<file path="src/rtl/lfsr_period_meter.sv">
// ---------------------------------------------------------------------------
// lfsr_period_meter
//
// Measures the repeat period of an upstream LFSR stream. On start the block
// arms, captures the first valid sample as a reference and counts valid
// samples until the reference value reappears. The result is flagged as
// "stuck" when an all-zero sample shows up. It is flagged as "timeout" when
// the counter saturates before a repeat is seen.
//
// Optional feature: define LFSR_PERIOD_ONES_EN to add the ones_count output.
// It counts the valid samples with sample[0]=1, starting at the reference
// sample and stopping before the terminating sample.
//
// Parameters
//   WIDTH        width of the sampled LFSR value
//   CNT_W        width of the period counter / result
// Ports
//   in_clk       clock, rising edge
//   in_rst       synchronous active-high reset
//   start        single-cycle measurement request (honoured in IDLE only)
//   sample_valid upstream produced a new value this cycle
//   sample       upstream LFSR value
//   busy         measurement in progress (ARM or COUNT)
//   done         one-cycle result pulse
//   period       measured period, held until the next start
//   stuck        result flag: all-zero sample seen
//   timeout      result flag: counter saturated without a repeat
//   ones_count   (LFSR_PERIOD_ONES_EN only) ones seen in sample[0]
// ---------------------------------------------------------------------------
module lfsr_period_meter #(
    parameter int WIDTH = 8,
    parameter int CNT_W = 16
) (
    input  logic             in_clk,
    input  logic             in_rst,
    input  logic             start,
    input  logic             sample_valid,
    input  logic [WIDTH-1:0] sample,
    output logic             busy,
    output logic             done,
    output logic [CNT_W-1:0] period,
    output logic             stuck,
    output logic             timeout
`ifdef LFSR_PERIOD_ONES_EN
    ,
    output logic [CNT_W-1:0] ones_count
`endif
);

    typedef enum logic [1:0] {
        IDLE  = 2'd0,
        ARM   = 2'd1,
        COUNT = 2'd2,
        DONE  = 2'd3
    } state_t;

    localparam logic [CNT_W-1:0] CNT_MAX = '1;
    localparam logic [CNT_W-1:0] CNT_ONE = {{(CNT_W-1){1'b0}}, 1'b1};

    state_t             state_reg, state_next;
    logic [CNT_W-1:0]   cnt_reg, cnt_next;
    logic [WIDTH-1:0]   ref_reg, ref_next;
    logic [CNT_W-1:0]   period_reg, period_next;
    logic               stuck_reg, stuck_next;
    logic               timeout_reg, timeout_next;
`ifdef LFSR_PERIOD_ONES_EN
    logic [CNT_W-1:0]   ones_reg, ones_next;
    logic [CNT_W-1:0]   ones_bit;
`endif

    logic [WIDTH-1:0]   diff_bits;
    logic               sample_zero;
    logic               sample_match;
    logic [CNT_W-1:0]   cnt_inc;

    // Bitwise compare against the captured reference.
    generate
        for (genvar gi = 0; gi < WIDTH; gi++) begin : g_cmp
            assign diff_bits[gi] = sample[gi] ^ ref_reg[gi];
        end
    endgenerate

    assign sample_match = ~|diff_bits;
    assign sample_zero  = ~|sample;
    // cnt never reaches CNT_MAX (saturation terminates one step earlier),
    // so this increment cannot wrap.
    assign cnt_inc      = cnt_reg + CNT_ONE;
`ifdef LFSR_PERIOD_ONES_EN
    assign ones_bit     = {{(CNT_W-1){1'b0}}, sample[0]};
`endif

    always_ff @(posedge in_clk) begin
        if (in_rst) begin
            state_reg   <= IDLE;
            cnt_reg     <= '0;
            ref_reg     <= '0;
            period_reg  <= '0;
            stuck_reg   <= 1'b0;
            timeout_reg <= 1'b0;
`ifdef LFSR_PERIOD_ONES_EN
            ones_reg    <= '0;
`endif
        end else begin
            state_reg   <= state_next;
            cnt_reg     <= cnt_next;
            ref_reg     <= ref_next;
            period_reg  <= period_next;
            stuck_reg   <= stuck_next;
            timeout_reg <= timeout_next;
`ifdef LFSR_PERIOD_ONES_EN
            ones_reg    <= ones_next;
`endif
        end
    end

    always_comb begin
        state_next   = state_reg;
        cnt_next     = cnt_reg;
        ref_next     = ref_reg;
        period_next  = period_reg;
        stuck_next   = stuck_reg;
        timeout_next = timeout_reg;
`ifdef LFSR_PERIOD_ONES_EN
        ones_next    = ones_reg;
`endif

        case (state_reg)
            IDLE: begin
                // Any sample presented alongside start is not the reference;
                // the reference is the first valid sample seen in ARM.
                if (start) begin
                    state_next   = ARM;
                    period_next  = '0;
                    stuck_next   = 1'b0;
                    timeout_next = 1'b0;
`ifdef LFSR_PERIOD_ONES_EN
                    ones_next    = '0;
`endif
                end
            end

            ARM: begin
                if (sample_valid) begin
                    if (sample_zero) begin
                        stuck_next  = 1'b1;
                        period_next = '0;
                        state_next  = DONE;
                    end else begin
                        ref_next   = sample;
                        cnt_next   = '0;
                        state_next = COUNT;
`ifdef LFSR_PERIOD_ONES_EN
                        ones_next  = ones_bit;
`endif
                    end
                end
            end

            COUNT: begin
                // Checks on one sample run in priority order: stuck, then
                // match, then saturation.
                if (sample_valid) begin
                    if (sample_zero) begin
                        stuck_next  = 1'b1;
                        period_next = '0;
                        state_next  = DONE;
                    end else if (sample_match) begin
                        period_next = cnt_inc;
                        state_next  = DONE;
                    end else if (cnt_inc == CNT_MAX) begin
                        timeout_next = 1'b1;
                        period_next  = CNT_MAX;
                        state_next   = DONE;
                    end else begin
                        cnt_next  = cnt_inc;
`ifdef LFSR_PERIOD_ONES_EN
                        ones_next = ones_reg + ones_bit;
`endif
                    end
                end
            end

            DONE: begin
                state_next = IDLE;
            end

            default: begin
                state_next = IDLE;
            end
        endcase
    end

    assign busy    = (state_reg == ARM) || (state_reg == COUNT);
    assign done    = (state_reg == DONE);
    assign period  = period_reg;
    assign stuck   = stuck_reg;
    assign timeout = timeout_reg;
`ifdef LFSR_PERIOD_ONES_EN
    assign ones_count = ones_reg;
`endif

endmodule

</file>
<file path="config.mk">
export PLATFORM = asap7
export DESIGN_NAME = lfsr_period_meter
export DESIGN_NICKNAME = d
export VERILOG_FILES = /design/src/rtl/lfsr_period_meter.sv
export SDC_FILE = /design/constraint.sdc
export NUM_CORES = 1
export LEC_CHECK = 0
export CORE_ASPECT_RATIO = 1.1
export CORE_UTILIZATION = 40
export CORNER = BC
export CTS_BUF_LIST = BUFx8_ASAP7_75t_R BUFx16f_ASAP7_75t_R
export CTS_CLUSTER_DIAMETER = 25
export DETAILED_ROUTE_END_ITERATION = 10
export DONT_BUFFER_PORTS = 1
export PLACE_DENSITY = 0.54
export SLEW_MARGIN = 20
export SYNTH_ARGS = -nofsm -noshare
export SYNTH_HDL_FRONTEND = slang
export SYNTH_SLANG_ARGS = --single-unit
export TNS_END_PERCENT = 50
</file>
<file path="constraint.sdc">
# times in ps, capacitances in fF
create_clock -name in_clk -period 320 [get_ports in_clk]
set_clock_uncertainty 10 [all_clocks]
set_input_delay 16 -clock in_clk [delete_from_list [all_inputs] [get_ports in_clk]]
set_output_delay 16 -clock in_clk [all_outputs]
set_load 10 [all_outputs]
</file>
# Word level (Yosys, flattened, before mapping)
# Cells that the tools add are included.
[classes]
n_addsub = 1
n_mul = 0
div = 0
magnitude_cmp = 0
n_eq_ne = 16
shifts = 0
n_mux = 32
bitwise = 8
n_reduce_logical = 15
[ops]
columns = ["op", "count"]
rows = [
  ["$mux 16", 13],
  ["$pmux 16 s3", 1],
  ["$pmux 16 s2", 1],
  ["$ne 2x2->1 const B", 10],
  ["$add 16x1->16 const B", 1],
  ["$eq 16x16->1 const B", 1],
  ["$reduce_or 8->1", 2],
  ["$mux 2", 6],
  ["$reduce_and 6->1", 2],
  ["$mux 1", 8],
  ["$pmux 2 s4", 1],
  ["$reduce_and 4->1", 2],
  ["$xor 1x1->1", 8],
  ["$reduce_and 7->1", 1],
  ["$reduce_bool 2->1", 3],
  ["$eq 2x2->1 const B", 2],
  ["$ne 4x4->1 const B", 1],
  ["$pmux 1 s2", 2],
  ["$reduce_and 3->1", 1],
  ["$reduce_bool 3->1", 1],
  ["$eq 2x1->1 const B", 1],
  ["$logic_not 2->1", 1],
  ["$ne 2x1->1 const B", 1],
  ["$reduce_or 2->1", 1],
  ["$logic_or 1x1->1", 1],
]
[totals]
ff_bits = 44
latch_bits = 0
mem_bits_rw = 0
romBits = 0
input_bits = 12
output_inout_bits = 20
elab_cells = 78
n_memories = 0

# Depth between registers and ports, before layout
# Gate-level depths: netlist (run 1).
[logic_depth]
word_depth = 7
ltp_mapped = 10
mapped_depth_nobuf = 7

# Least setup slack after synthesis (run 1)
# Ideal clock, no wire load.
[synth_timing]
path_type = "register to register"
from = "register cnt_reg[2]"
to = "register cnt_reg[2]"
setup_time_ps = 15.0
arrival_ps = 262.8
required_time_ps = 295.0
slack_ps = 32.1
stages_incl_launch_ff = 10
path_buffers = 2
period_less_slack_ps = 287.9
path_cell_list = "DFFHQNx1 -> OR5x2 -> XNOR2x1 -> OR5x1 -> OR5x2 -> AO21x1 -> BUFx6f -> BUFx12f -> OAI22x1 -> AO21x2"
[synth_via]
elab_chain_cells = 6
elab_cells_between_ends = 9
cone_classes = "1 x add/sub; 2 x eq/ne; 5 x mux; 1 x reduce/logical"
[synth_rtl]
columns = ["element", "line_no", "text"]
rows = [
  ["start, declared", "61", "logic [CNT_W-1:0] cnt_reg, cnt_next;"],
  ["start signal, assigned", "105", "cnt_reg <= cnt_next;"],
  ["$add 16x1->16 *", "87", "assign cnt_inc = cnt_reg + CNT_ONE;"],
  ["branches (longest 5 deep; another with $eq 16x16->1)", "--", ""],
]
# Every way passes the cells marked *. The select of a mux whose other input is x is not followed.
# A chain may end at the register's enable or synchronous reset.

# Final worst setup path (run 1)
[layout_timing]
from = "register cnt_reg[3]"
to = "register cnt_reg[2]"
[layout_via]
elab_chain_cells = 4
[layout_rtl]
columns = ["element", "line_no", "text"]
rows = [
  ["$add 16x1->16", "87", ""],
  ["$eq 16x16->1", "170", "end else if (cnt_inc == CNT_MAX) begin"],
  ["$ne 2x2->1 (no line)", "--", ""],
  ["$reduce_and 7->1 (no line)", "--", ""],
]
# Every way passes these cells.

==> impl_metrics.yaml, run 1 <==
clock_tree:
  cts_buffer_depth: 2
  cts.sinks: 44
  number_of_cts_inserted_buffers: 5
  htree_num_levels: 2
  tritoncts: "built"
  post_cts_resized: 0
  clk_pin_slew_ps: 13
  worstSkewPairLatency_ps: 38
  cts-root-buf: "BUFx8"
critical_path:
  crit_path_cell_trace: "OR5x2 -> XNOR2x1 -> OR5x1 -> OR5x2 -> AO21x1 -> BUFx3 -> AND4x2 -> AO21x2"
  critical-path-max-stage-delay_ps: 50
  endpoint_kind_of_the_worst_setup_timing_path: "register"
  worst-path-buf-inv: 1
  timing.setup.critical_path_class: "reg -> reg"
  cp.arrival_ps: 318
  critical_path_required_ps: 346
  setup.worst_path.start_class: "register"
  critical_path.most_common_cell: "OR5x2"
  cell_with_the_largest_stage_delay_on_the_worst_path: "OR5x2"
  rr_startpoint: "cnt_reg[3]$_SDFFE_PP0P_"
  timing.reg2reg.setup_slack_ps: 28
  critical_path.top_delay_family: "simple AND/OR/NAND/NOR gates"
  reg2reg_to: "cnt_reg[2]$_SDFFE_PP0P_"
  number_of_cell_instances_on_the_worst_register_to_register_path: 8
  critical_path_peak_fanout: 19
yosys:
  ys_seq_area_frac: 0.347
  synth.cell_area_um2: 37.0
  syn_inst: 295
  postSynth.topFlopCell: "DFFHQNx1"
  synth-warning-count: 1
  synth.lib_cells_used.distinct: 32
  net_count_of_the_mapped_netlist: 307
  ys_seq_elements: 44
  synth_area_per_cell_um2: 0.125
  asyncSetResetFlopFracSynth: 0
placed_design:
  gpl.final_weighted_congestion: 0.537
  port-buffer-count: 0
  dp.final_hpwl_um: 491
timing:
  unrepaired_setup_endpoints_after_global_routing: "no"
  final_max_slew_viol_count: 0
  worst_hold_slack_ps: 1.18
  max_slew_margin: 0.759
  fmax_mhz: 3430
  finalHoldViolations: 0
  setup_violations: 0
  setup_total_negative_slack_ps: 0
  transition_at_the_pin_with_the_smallest_max_transition_slack_ps: 77.1
  finalCriticalPeriod_ps: 292
  min_period_over_period: 0.912
floorplanning:
  core_box_area_um2: 91.2
  die-area_um2: 135
  width_of_the_die_um: 11.2
  fp.dieH_um: 12.1
  starting_utilization_of_the_core_area: 0.406
  rows: 37
  ios: 32
global_routing:
  grt_start_max_net_pins: 27
  grt_usage: 0.0653
  global_route_wire_length_before_repair_um: 1140
  vias_in_the_first_global_route: 2395
  congestion_overflow_gr: 0
route:
  m4_length_um: 53
  routedWlPerCell_um: 1.79
  routed-wl-m3_um: 323
  vias_per_cell: 6.62
  dr.pass1.iters: 3
  detailroute.via_count: 2581
  wl_um: 697
  m2_length_um: 295
  drcViolationCount: 0
  antenna_left: 0
  first_iter_violations: 70
hold_path:
  endpoint_worst_hold: "ref_reg[4]$_SDFFE_PP0P_"
  hold_path.class: "in -> reg"
  worstHoldStart: "sample[4]"
  holdPathStages: 3
layout:
  ant_diodes: 0
  fillers: 482
  synthToLayoutAreaGrowth_pct: 10.5
  share_of_cells_above_drive_strength_1: 0.411
  postLayoutCoreUtil: 0.448
  nets: 327
power:
  leakage_power_summed_over_all_cells_nw: 28.0
  power_density_over_cell_area_nw_per_um2: 21400
  irDropWorstVdd_v: 0.00535
run_status:
  status: "finished, final reports clean"
run:
  drv.max_cap_violation_count: 0
## where the power goes
group          internal, mW  switching, mW
logic                 0.152          0.256
clock network        0.0869         0.0734
registers             0.275         0.0295
## worst reg2reg max path, delay by kind of cell (launching register included)
| family | cells | stage delay (ps) |
|---|---|---|
| AND/OR/NAND/NOR | 4 | 153 |
| flip-flops | 1 | 48 |
| AO/OA/AOI/OAI | 2 | 36 |
| buffers and inverters | 1 | 24 |
| XOR/XNOR | 1 | 18 |
## synthesized netlist by cell type, types with 2 or more instances
| library cell | number | share of area |
|---|---|---|
| AND3x1 | 32 | 0.076 |
| BUFx2 | 13 | 0.026 |
| OR4x1 | 8 | 0.022 |
| XNOR2x2 | 3 | 0.013 |
| INVx1 | 30 | 0.035 |
| OA21x2 | 17 | 0.047 |
| OR3x1 | 4 | 0.0095 |
| XOR2x2 | 17 | 0.074 |
| AO32x1 | 2 | 0.0063 |
| OR2x2 | 4 | 0.0095 |
| AND4x1 | 3 | 0.0083 |
| DFFHQNx1 | 44 | 0.35 |
| AOI21x1 | 5 | 0.016 |
| AND2x2 | 11 | 0.026 |
| OAI22x1 | 3 | 0.012 |
| AND4x2 | 4 | 0.013 |
| BUFx3 | 2 | 0.0047 |
| NAND2x1 | 10 | 0.024 |
| OA211x2 | 7 | 0.022 |
| BUFx6f | 5 | 0.020 |
| OR5x2 | 2 | 0.0071 |
| NOR2x1 | 20 | 0.047 |
| OR5x1 | 2 | 0.0063 |
| AO21x2 | 19 | 0.052 |
| AO21x1 | 21 | 0.050 |
## layout make-up
type	count	area, um^2	share of cell area
multi-input combinational	200	20.7	0.507
sequential	44	12.8	0.314
inverter	30	1.31	0.0321
tap	74	2.16	0.0528
clock inverter	2	0.117	0.00286
timing repair buffer	34	2.67	0.0653
clock buffer	6	1.05	0.0257
## repair_timing
item / in CTS / in global routing
endpoints found under the hold margin: 26 / 0
hold buffers: 21 / 0
setup buffers: 0 / 0
## routing by layer
metal / share of wire / vias up / GRT usage
M4: 0.076 / 27 / 0.0189
M1: - / 1042 / -
M5: 0.034 / 0 / 0.0227
M2: 0.42 / 1394 / 0.155
M3: 0.46 / 118 / 0.124
M7: 0 / - / 0
M6: 0 / 0 / 0
## cell usage in the layout, fill, tap and decap left out, types with 3 or more instances in the layout
| cell type | synthesis | layout |
|---|---|---|
| AND2x2 | 11 | 11 |
| AND3x1 | 32 | 32 |
| AND4x1 | 3 | 3 |
| AND4x2 | 4 | 4 |
| AO21x1 | 21 | 21 |
| AO21x2 | 19 | 19 |
| AOI21x1 | 5 | 5 |
| BUFx2 | 13 | 21 |
| BUFx3 | 2 | 13 |
| BUFx8 | 0 | 6 |
| DFFHQNx1 | 44 | 44 |
| INVx1 | 30 | 30 |
| NAND2x1 | 10 | 10 |
| NOR2x1 | 20 | 20 |
| OA211x2 | 7 | 7 |
| OA21x2 | 17 | 17 |
| OAI22x1 | 3 | 3 |
| OR2x2 | 4 | 4 |
| OR3x1 | 4 | 4 |
| OR4x1 | 8 | 8 |
| XNOR2x2 | 3 | 3 |
| XOR2x2 | 17 | 17 |
## through the flow
step                      cells  cell area [um^2]  setup slack (ps)  power (mW)
after floorplan             295              37.0              32.1       0.707
after global placement      361              38.2              30.0       0.702
after detailed placement    361              38.2              27.3       0.703
after CTS                   390              40.9              30.7       0.879
after global routing        390              40.9              23.7       0.901
final                       390              40.9              28.0       0.873
## worst max path at each step
stage                     depth (start not counted)                    start                      end
after floorplan                                   9  cnt_reg[2]$_SDFFE_PP0P_  cnt_reg[2]$_SDFFE_PP0P_
after global placement                            8  cnt_reg[3]$_SDFFE_PP0P_  cnt_reg[2]$_SDFFE_PP0P_
after detailed placement                          8  cnt_reg[3]$_SDFFE_PP0P_  cnt_reg[2]$_SDFFE_PP0P_
after CTS                                         8  cnt_reg[3]$_SDFFE_PP0P_  cnt_reg[2]$_SDFFE_PP0P_
after global routing                              8  cnt_reg[3]$_SDFFE_PP0P_  cnt_reg[5]$_SDFFE_PP0P_
final                                             8  cnt_reg[3]$_SDFFE_PP0P_  cnt_reg[2]$_SDFFE_PP0P_
## logic make-up (layout without fill, tap and decap cells)
family          count (synthesis)  after routing  synth area share
fa+ha+maj                       1              1           0.00355
buf+inv                        51             72            0.0927
xor+xnor                       21             21            0.0915
compound gates                 75             75             0.208
flops                          44             44             0.347
simple gates                  103            103             0.257
No activity file was read; power rests on OpenSTA's default activity.
==> run 2, diff against run 1 <==
--- a/config.mk
+++ b/config.mk
@@ -8,11 +8,13 @@
 export CORE_ASPECT_RATIO = 1.1
 export CORE_UTILIZATION = 40
 export CORNER = BC
-export CTS_BUF_LIST = BUFx8_ASAP7_75t_R BUFx16f_ASAP7_75t_R
+export CTS_BUF_LIST = BUFx8_ASAP7_75t_R
 export CTS_CLUSTER_DIAMETER = 25
 export DETAILED_ROUTE_END_ITERATION = 10
 export DONT_BUFFER_PORTS = 1
+export HOLD_SLACK_MARGIN = 10.0
 export PLACE_DENSITY = 0.54
+export REMOVE_ABC_BUFFERS = 1
 export SLEW_MARGIN = 20
 export SYNTH_ARGS = -nofsm -noshare
 export SYNTH_HDL_FRONTEND = slang
==> impl_metrics.yaml, run 2 (same netlist as run 1, synthesis figures left out) <==
run_status:
  status: "finished, final reports clean"
hold_path:
  endpoint_worst_hold: "state_reg[0]$_SDFFE_PP0P_"
  hold_path.class: "in -> reg"
  worstHoldStart: "in_rst"
  holdPathStages: 3
layout:
  ant_diodes: 0
  postLayoutCoreUtil: 0.455
  nets: 336
  share_of_cells_above_drive_strength_1: 0.428
  layout_commonest_cell: "DFFHQNx1"
  synthToLayoutAreaGrowth_pct: 12.2
  most-common-layout-cells: "44 x DFFHQNx1, 32 x AND3x1, 32 x BUFx2"
  stdcell_count: 399
placed_design:
  post-place-cells: 359
  port-buffer-count: 0
  gpl.final_weighted_congestion: 0.533
  dp.final_hpwl_um: 486
route:
  wl_um: 707
  first_iter_violations: 105
  vias_per_cell: 6.50
  drcViolationCount: 0
  routedWlPerCell_um: 1.77
  detailroute.via_count: 2593
  dr.pass1.iters: 3
  antenna_left: 0
critical_path:
  critical-path-max-stage-delay_ps: 51
  timing.setup.critical_path_class: "reg -> reg"
  setup.worst_path.start_class: "register"
  worst-path-stages: 8
  critical_path_peak_fanout: 19
  endpoint_kind_of_the_worst_setup_timing_path: "register"
  critical_path.top_delay_family: "simple AND/OR/NAND/NOR gates"
  critical_path.most_common_cell: "OR5x2"
  timing.reg2reg.setup_slack_ps: 25
  cp.arrival_ps: 320
  critical_path_required_ps: 345
  rr_startpoint: "cnt_reg[2]$_SDFFE_PP0P_"
  worst-path-buf-inv: 1
  reg2reg_to: "cnt_reg[2]$_SDFFE_PP0P_"
  cell_with_the_largest_stage_delay_on_the_worst_path: "DFFHQNx1"
  crit_path_cell_trace: "OR5x2 -> XNOR2x1 -> OR5x1 -> OR5x2 -> AO21x1 -> BUFx3 -> AND4x2 -> AO21x2"
  number_of_cell_instances_on_the_worst_register_to_register_path: 8
power:
  leakage_power_summed_over_all_cells_nw: 28.1
  report.power.total_mw: 0.878
  irDropWorstVdd_v: 0.00544
  power_density_over_cell_area_nw_per_um2: 21200
clock_tree:
  number_of_cts_inserted_buffers: 5
  worstSkewPairLatency_ps: 37
  cts.sinks: 44
  clk_pin_slew_ps: 13
  cts-root-buf: "BUFx8"
  htree_num_levels: 2
  post_cts_resized: 0
  tritoncts: "built"
  cts_buffer_depth: 2
  cts_post_setup_buffers_inserted: 0
timing:
  worst_hold_slack_ps: 10.3
  max_slew_margin: 0.768
  final_max_slew_viol_count: 0
  transition_at_the_pin_with_the_smallest_max_transition_slack_ps: 74.2
  min_period_over_period: 0.921
  fmax_mhz: 3390
  setup_violations: 0
  unrepaired_setup_endpoints_after_global_routing: "no"
  finalCriticalPeriod_ps: 295
  finalHoldViolations: 0
  setup_total_negative_slack_ps: 0
floorplanning:
  die-area_um2: 135
  fp.dieH_um: 12.1
  ios: 32
  rows: 37
  core_box_area_um2: 91.2
  width_of_the_die_um: 11.2
  starting_utilization_of_the_core_area: 0.406
global_routing:
  grt_usage: 0.0672
  congestion_overflow_gr: 0
  vias_in_the_first_global_route: 2378
  global_route_wire_length_before_repair_um: 1170
  grt_start_max_net_pins: 27
run:
  drv.max_cap_violation_count: 0
[run 2: changes by cell type in the layout (fill, tap and decap cells not counted)]
cell   change
BUFx2     +11
BUFx3      -2
[run 2: worst max-delay path by stage]
stage / endpoint / startpoint
floorplan: cnt_reg[13]$_SDFFE_PP0P_ / cnt_reg[0]$_SDFFE_PP0P_
global placement: cnt_reg[2]$_SDFFE_PP0P_ / cnt_reg[2]$_SDFFE_PP0P_
detailed placement: cnt_reg[2]$_SDFFE_PP0P_ / cnt_reg[2]$_SDFFE_PP0P_
CTS: cnt_reg[13]$_SDFFE_PP0P_ / cnt_reg[2]$_SDFFE_PP0P_
global route: cnt_reg[2]$_SDFFE_PP0P_ / cnt_reg[2]$_SDFFE_PP0P_
finish: cnt_reg[2]$_SDFFE_PP0P_ / cnt_reg[2]$_SDFFE_PP0P_
[run 2: repair_timing]
item	in CTS	in global routing
endpoints found under the hold margin	26	0
hold buffers	32	0
endpoints found under the setup margin	0	0
[run 2: metal layers]
layer  vias up  GRT usage  wire length, um
M1        1060          -                -
M2        1408      0.160              304
M3          99      0.127              329
M4          26     0.0183               44
M5           0     0.0246               29
M6           0          0                0
M7           -          0                0
[run 2: final cells by class]
cell class / count / area (um^2)
fillers: 492 / 49.7
multi-input cells: 200 / 20.7
flip-flops and latches: 44 / 12.8
repair buffers: 43 / 3.30
well taps: 74 / 2.16
inverters: 30 / 1.31
clock buffers: 6 / 1.05
clock inverters: 2 / 0.117
[run 2: report_power, final]
group	leakage (nW)	switching (mW)	internal, mW	total [mW]
clock network	0.978	0.0718	0.0869	0.159
registers	7.23	0.0297	0.275	0.305
logic	19.9	0.257	0.157	0.414
[run 2: worst min-delay path, delay by kind of cell]
family / cells / cell delay, ps
buffers and inverters: 2 / 43
AO/OA/AOI/OAI: 1 / 9
[run 2: stage by stage]
step | area (um^2) | setup slack, ps
after floorplan | 34.9 | 16.1
after CTS | 41.5 | 27.3
after global routing | 41.5 | 19.2
after global placement | 38.0 | 26.3
final | 41.5 | 25.1
after detailed placement | 38.0 | 23.6
==> run 3, diff against run 2 <==
--- a/config.mk
+++ b/config.mk
@@ -6,14 +6,14 @@
 export NUM_CORES = 1
 export LEC_CHECK = 0
 export CORE_ASPECT_RATIO = 1.1
-export CORE_UTILIZATION = 40
+export CORE_UTILIZATION = 55
 export CORNER = BC
 export CTS_BUF_LIST = BUFx8_ASAP7_75t_R
 export CTS_CLUSTER_DIAMETER = 25
 export DETAILED_ROUTE_END_ITERATION = 10
 export DONT_BUFFER_PORTS = 1
 export HOLD_SLACK_MARGIN = 10.0
-export PLACE_DENSITY = 0.54
+export PLACE_DENSITY = 0.7
 export REMOVE_ABC_BUFFERS = 1
 export SLEW_MARGIN = 20
 export SYNTH_ARGS = -nofsm -noshare
==> impl_metrics.yaml, run 3 (same netlist as run 1, synthesis figures left out) <==
critical_path:
  rr_startpoint: "cnt_reg[3]$_SDFFE_PP0P_"
  critical_path_peak_fanout: 19
  reg2reg_to: "cnt_reg[2]$_SDFFE_PP0P_"
  endpoint_kind_of_the_worst_setup_timing_path: "register"
  critical_path_required_ps: 346
  timing.reg2reg.setup_slack_ps: 26
  setup.worst_path.start_class: "register"
  cp.arrival_ps: 319
  number_of_cell_instances_on_the_worst_register_to_register_path: 8
  timing.setup.critical_path_class: "reg -> reg"
timing:
  min_period_over_period: 0.918
  max_slew_margin: 0.758
  setup_total_negative_slack_ps: 0
  final_max_slew_viol_count: 0
  finalHoldViolations: 0
  finalCriticalPeriod_ps: 294
  transition_at_the_pin_with_the_smallest_max_transition_slack_ps: 77.3
  unrepaired_setup_endpoints_after_global_routing: "no"
  fmax_mhz: 3410
  final_critical_path_setup_slack_ps: 26.4
  setup_violations: 0
layout:
  layout_commonest_cell: "DFFHQNx1"
  most-common-layout-cells: "44 x DFFHQNx1, 32 x AND3x1, 32 x BUFx2"
  synthToLayoutAreaGrowth_pct: 10.7
  post-route-cell-area_um2: 40.9
  fillers: 379
  ant_diodes: 0
  share_of_cells_above_drive_strength_1: 0.423
  nets: 335
placed_design:
  dp.final_hpwl_um: 448
  postPlaceCellArea_um2: 37.5
  gpl.final_weighted_congestion: 0.512
  preCtsSetupSlack_ps: 27.3
  port-buffer-count: 0
clock_tree:
  cts_hold_repair.buffers: 32
  cts_buffer_depth: 2
  cts.sinks: 44
  cts-root-buf: "BUFx8"
  tritoncts: "built"
  worstSkewPairLatency_ps: 37
  post_cts_resized: 0
  htree_num_levels: 2
  clk_pin_slew_ps: 13
  cts_post_setup_buffers_inserted: 0
  number_of_cts_inserted_buffers: 5
floorplanning:
  core_box_area_um2: 65.1
  width_of_the_die_um: 9.82
  die-area_um2: 104
  ios: 32
  starting_utilization_of_the_core_area: 0.568
  fp.dieH_um: 10.6
  rows: 31
power:
  irDropWorstVdd_v: 0.00639
  power_density_over_cell_area_nw_per_um2: 21000
  leakage_power_summed_over_all_cells_nw: 27.9
  report.power.total_mw: 0.861
route:
  drcViolationCount: 0
  first_iter_violations: 86
  routedWlPerCell_um: 1.69
  antenna_left: 0
  wl_um: 653
  m4_length_um: 58
  routed-wl-m3_um: 292
  dr.pass1.iters: 3
  detailroute.via_count: 2611
  vias_per_cell: 6.76
  m2_length_um: 277
global_routing:
  vias_in_the_first_global_route: 2410
  grt_usage: 0.0790
  congestion_overflow_gr: 0
  global_route_wire_length_before_repair_um: 1090
  grt_start_max_net_pins: 27
hold_path:
  worstHoldStart: "in_rst"
  holdPathStages: 3
  endpoint_worst_hold: "cnt_reg[0]$_SDFFE_PP0P_"
  hold_path.class: "in -> reg"
run:
  drv.max_cap_violation_count: 0
run_status:
  status: "finished, final reports clean"
==> run 3: cell count changes in the layout (fill, tap and decap cells not counted) <==
cell   previous run  this run
BUFx8             6         5
INVx3             0         1
INVx2             2         1
INVx1            30        31
BUFx3            11        10
==> run 3: area by class of cell <==
type                            count  area (um^2)  area share
Clock buffer                        5        0.875      0.0214
Clock inverter                      3        0.175     0.00428
Inverter                           30         1.31      0.0321
Multi-Input combinational cell    200         20.7       0.506
Sequential cell                    44         12.8       0.314
Tap cell                           62         1.81      0.0442
Timing Repair Buffer               42         3.21      0.0784
==> run 3: report_power, final <==
part           total, mW  internal [mW]  switching [mW]
clock              0.146         0.0743          0.0714
combinational      0.412          0.157           0.254
sequential         0.304          0.275          0.0293
==> run 3: per-stage QoR <==
stage | util | hold WS (ps) | cells
final | 0.629 | 11.5 | 386
after global routing | 0.629 | 13.7 | 386
after CTS | 0.629 | 10.5 | 386
after detailed placement | 0.577 | 4.90 | 346
after global placement | 0.577 | 4.45 | 346
after floorplan | - | 0.734 | 274
==> run 3: metal layers <==
metal  vias to the layer above  share of wire  GRT usage
M7                           -              0          0
M6                           0              0          0
M5                           0          0.037     0.0237
M4                          28          0.089     0.0201
M3                         144           0.45      0.152
M2                        1380           0.42      0.188
M1                        1059              -          -
==> run 3: worst max-delay path, cell delays in order (launching register included) <==
cell	delay [ps]
DFFHQNx1	49
OR5x2	51
XNOR2x1	19
OR5x1	32
OR5x2	45
AO21x1	18
BUFx3	24
AND4x2	21
AO21x2	17
==> run 3: how the worst max path moves through the flow <==
stage	from	slack [ps]	depth (start not counted)	end
floorplan	cnt_reg[0]$_SDFFE_PP0P_	16	7	cnt_reg[13]$_SDFFE_PP0P_
global placement	cnt_reg[3]$_SDFFE_PP0P_	31	8	cnt_reg[2]$_SDFFE_PP0P_
detailed placement	cnt_reg[3]$_SDFFE_PP0P_	27	8	cnt_reg[2]$_SDFFE_PP0P_
finish	cnt_reg[3]$_SDFFE_PP0P_	26	8	cnt_reg[2]$_SDFFE_PP0P_
global route	cnt_reg[3]$_SDFFE_PP0P_	24	8	cnt_reg[2]$_SDFFE_PP0P_
CTS	cnt_reg[3]$_SDFFE_PP0P_	30	8	cnt_reg[2]$_SDFFE_PP0P_
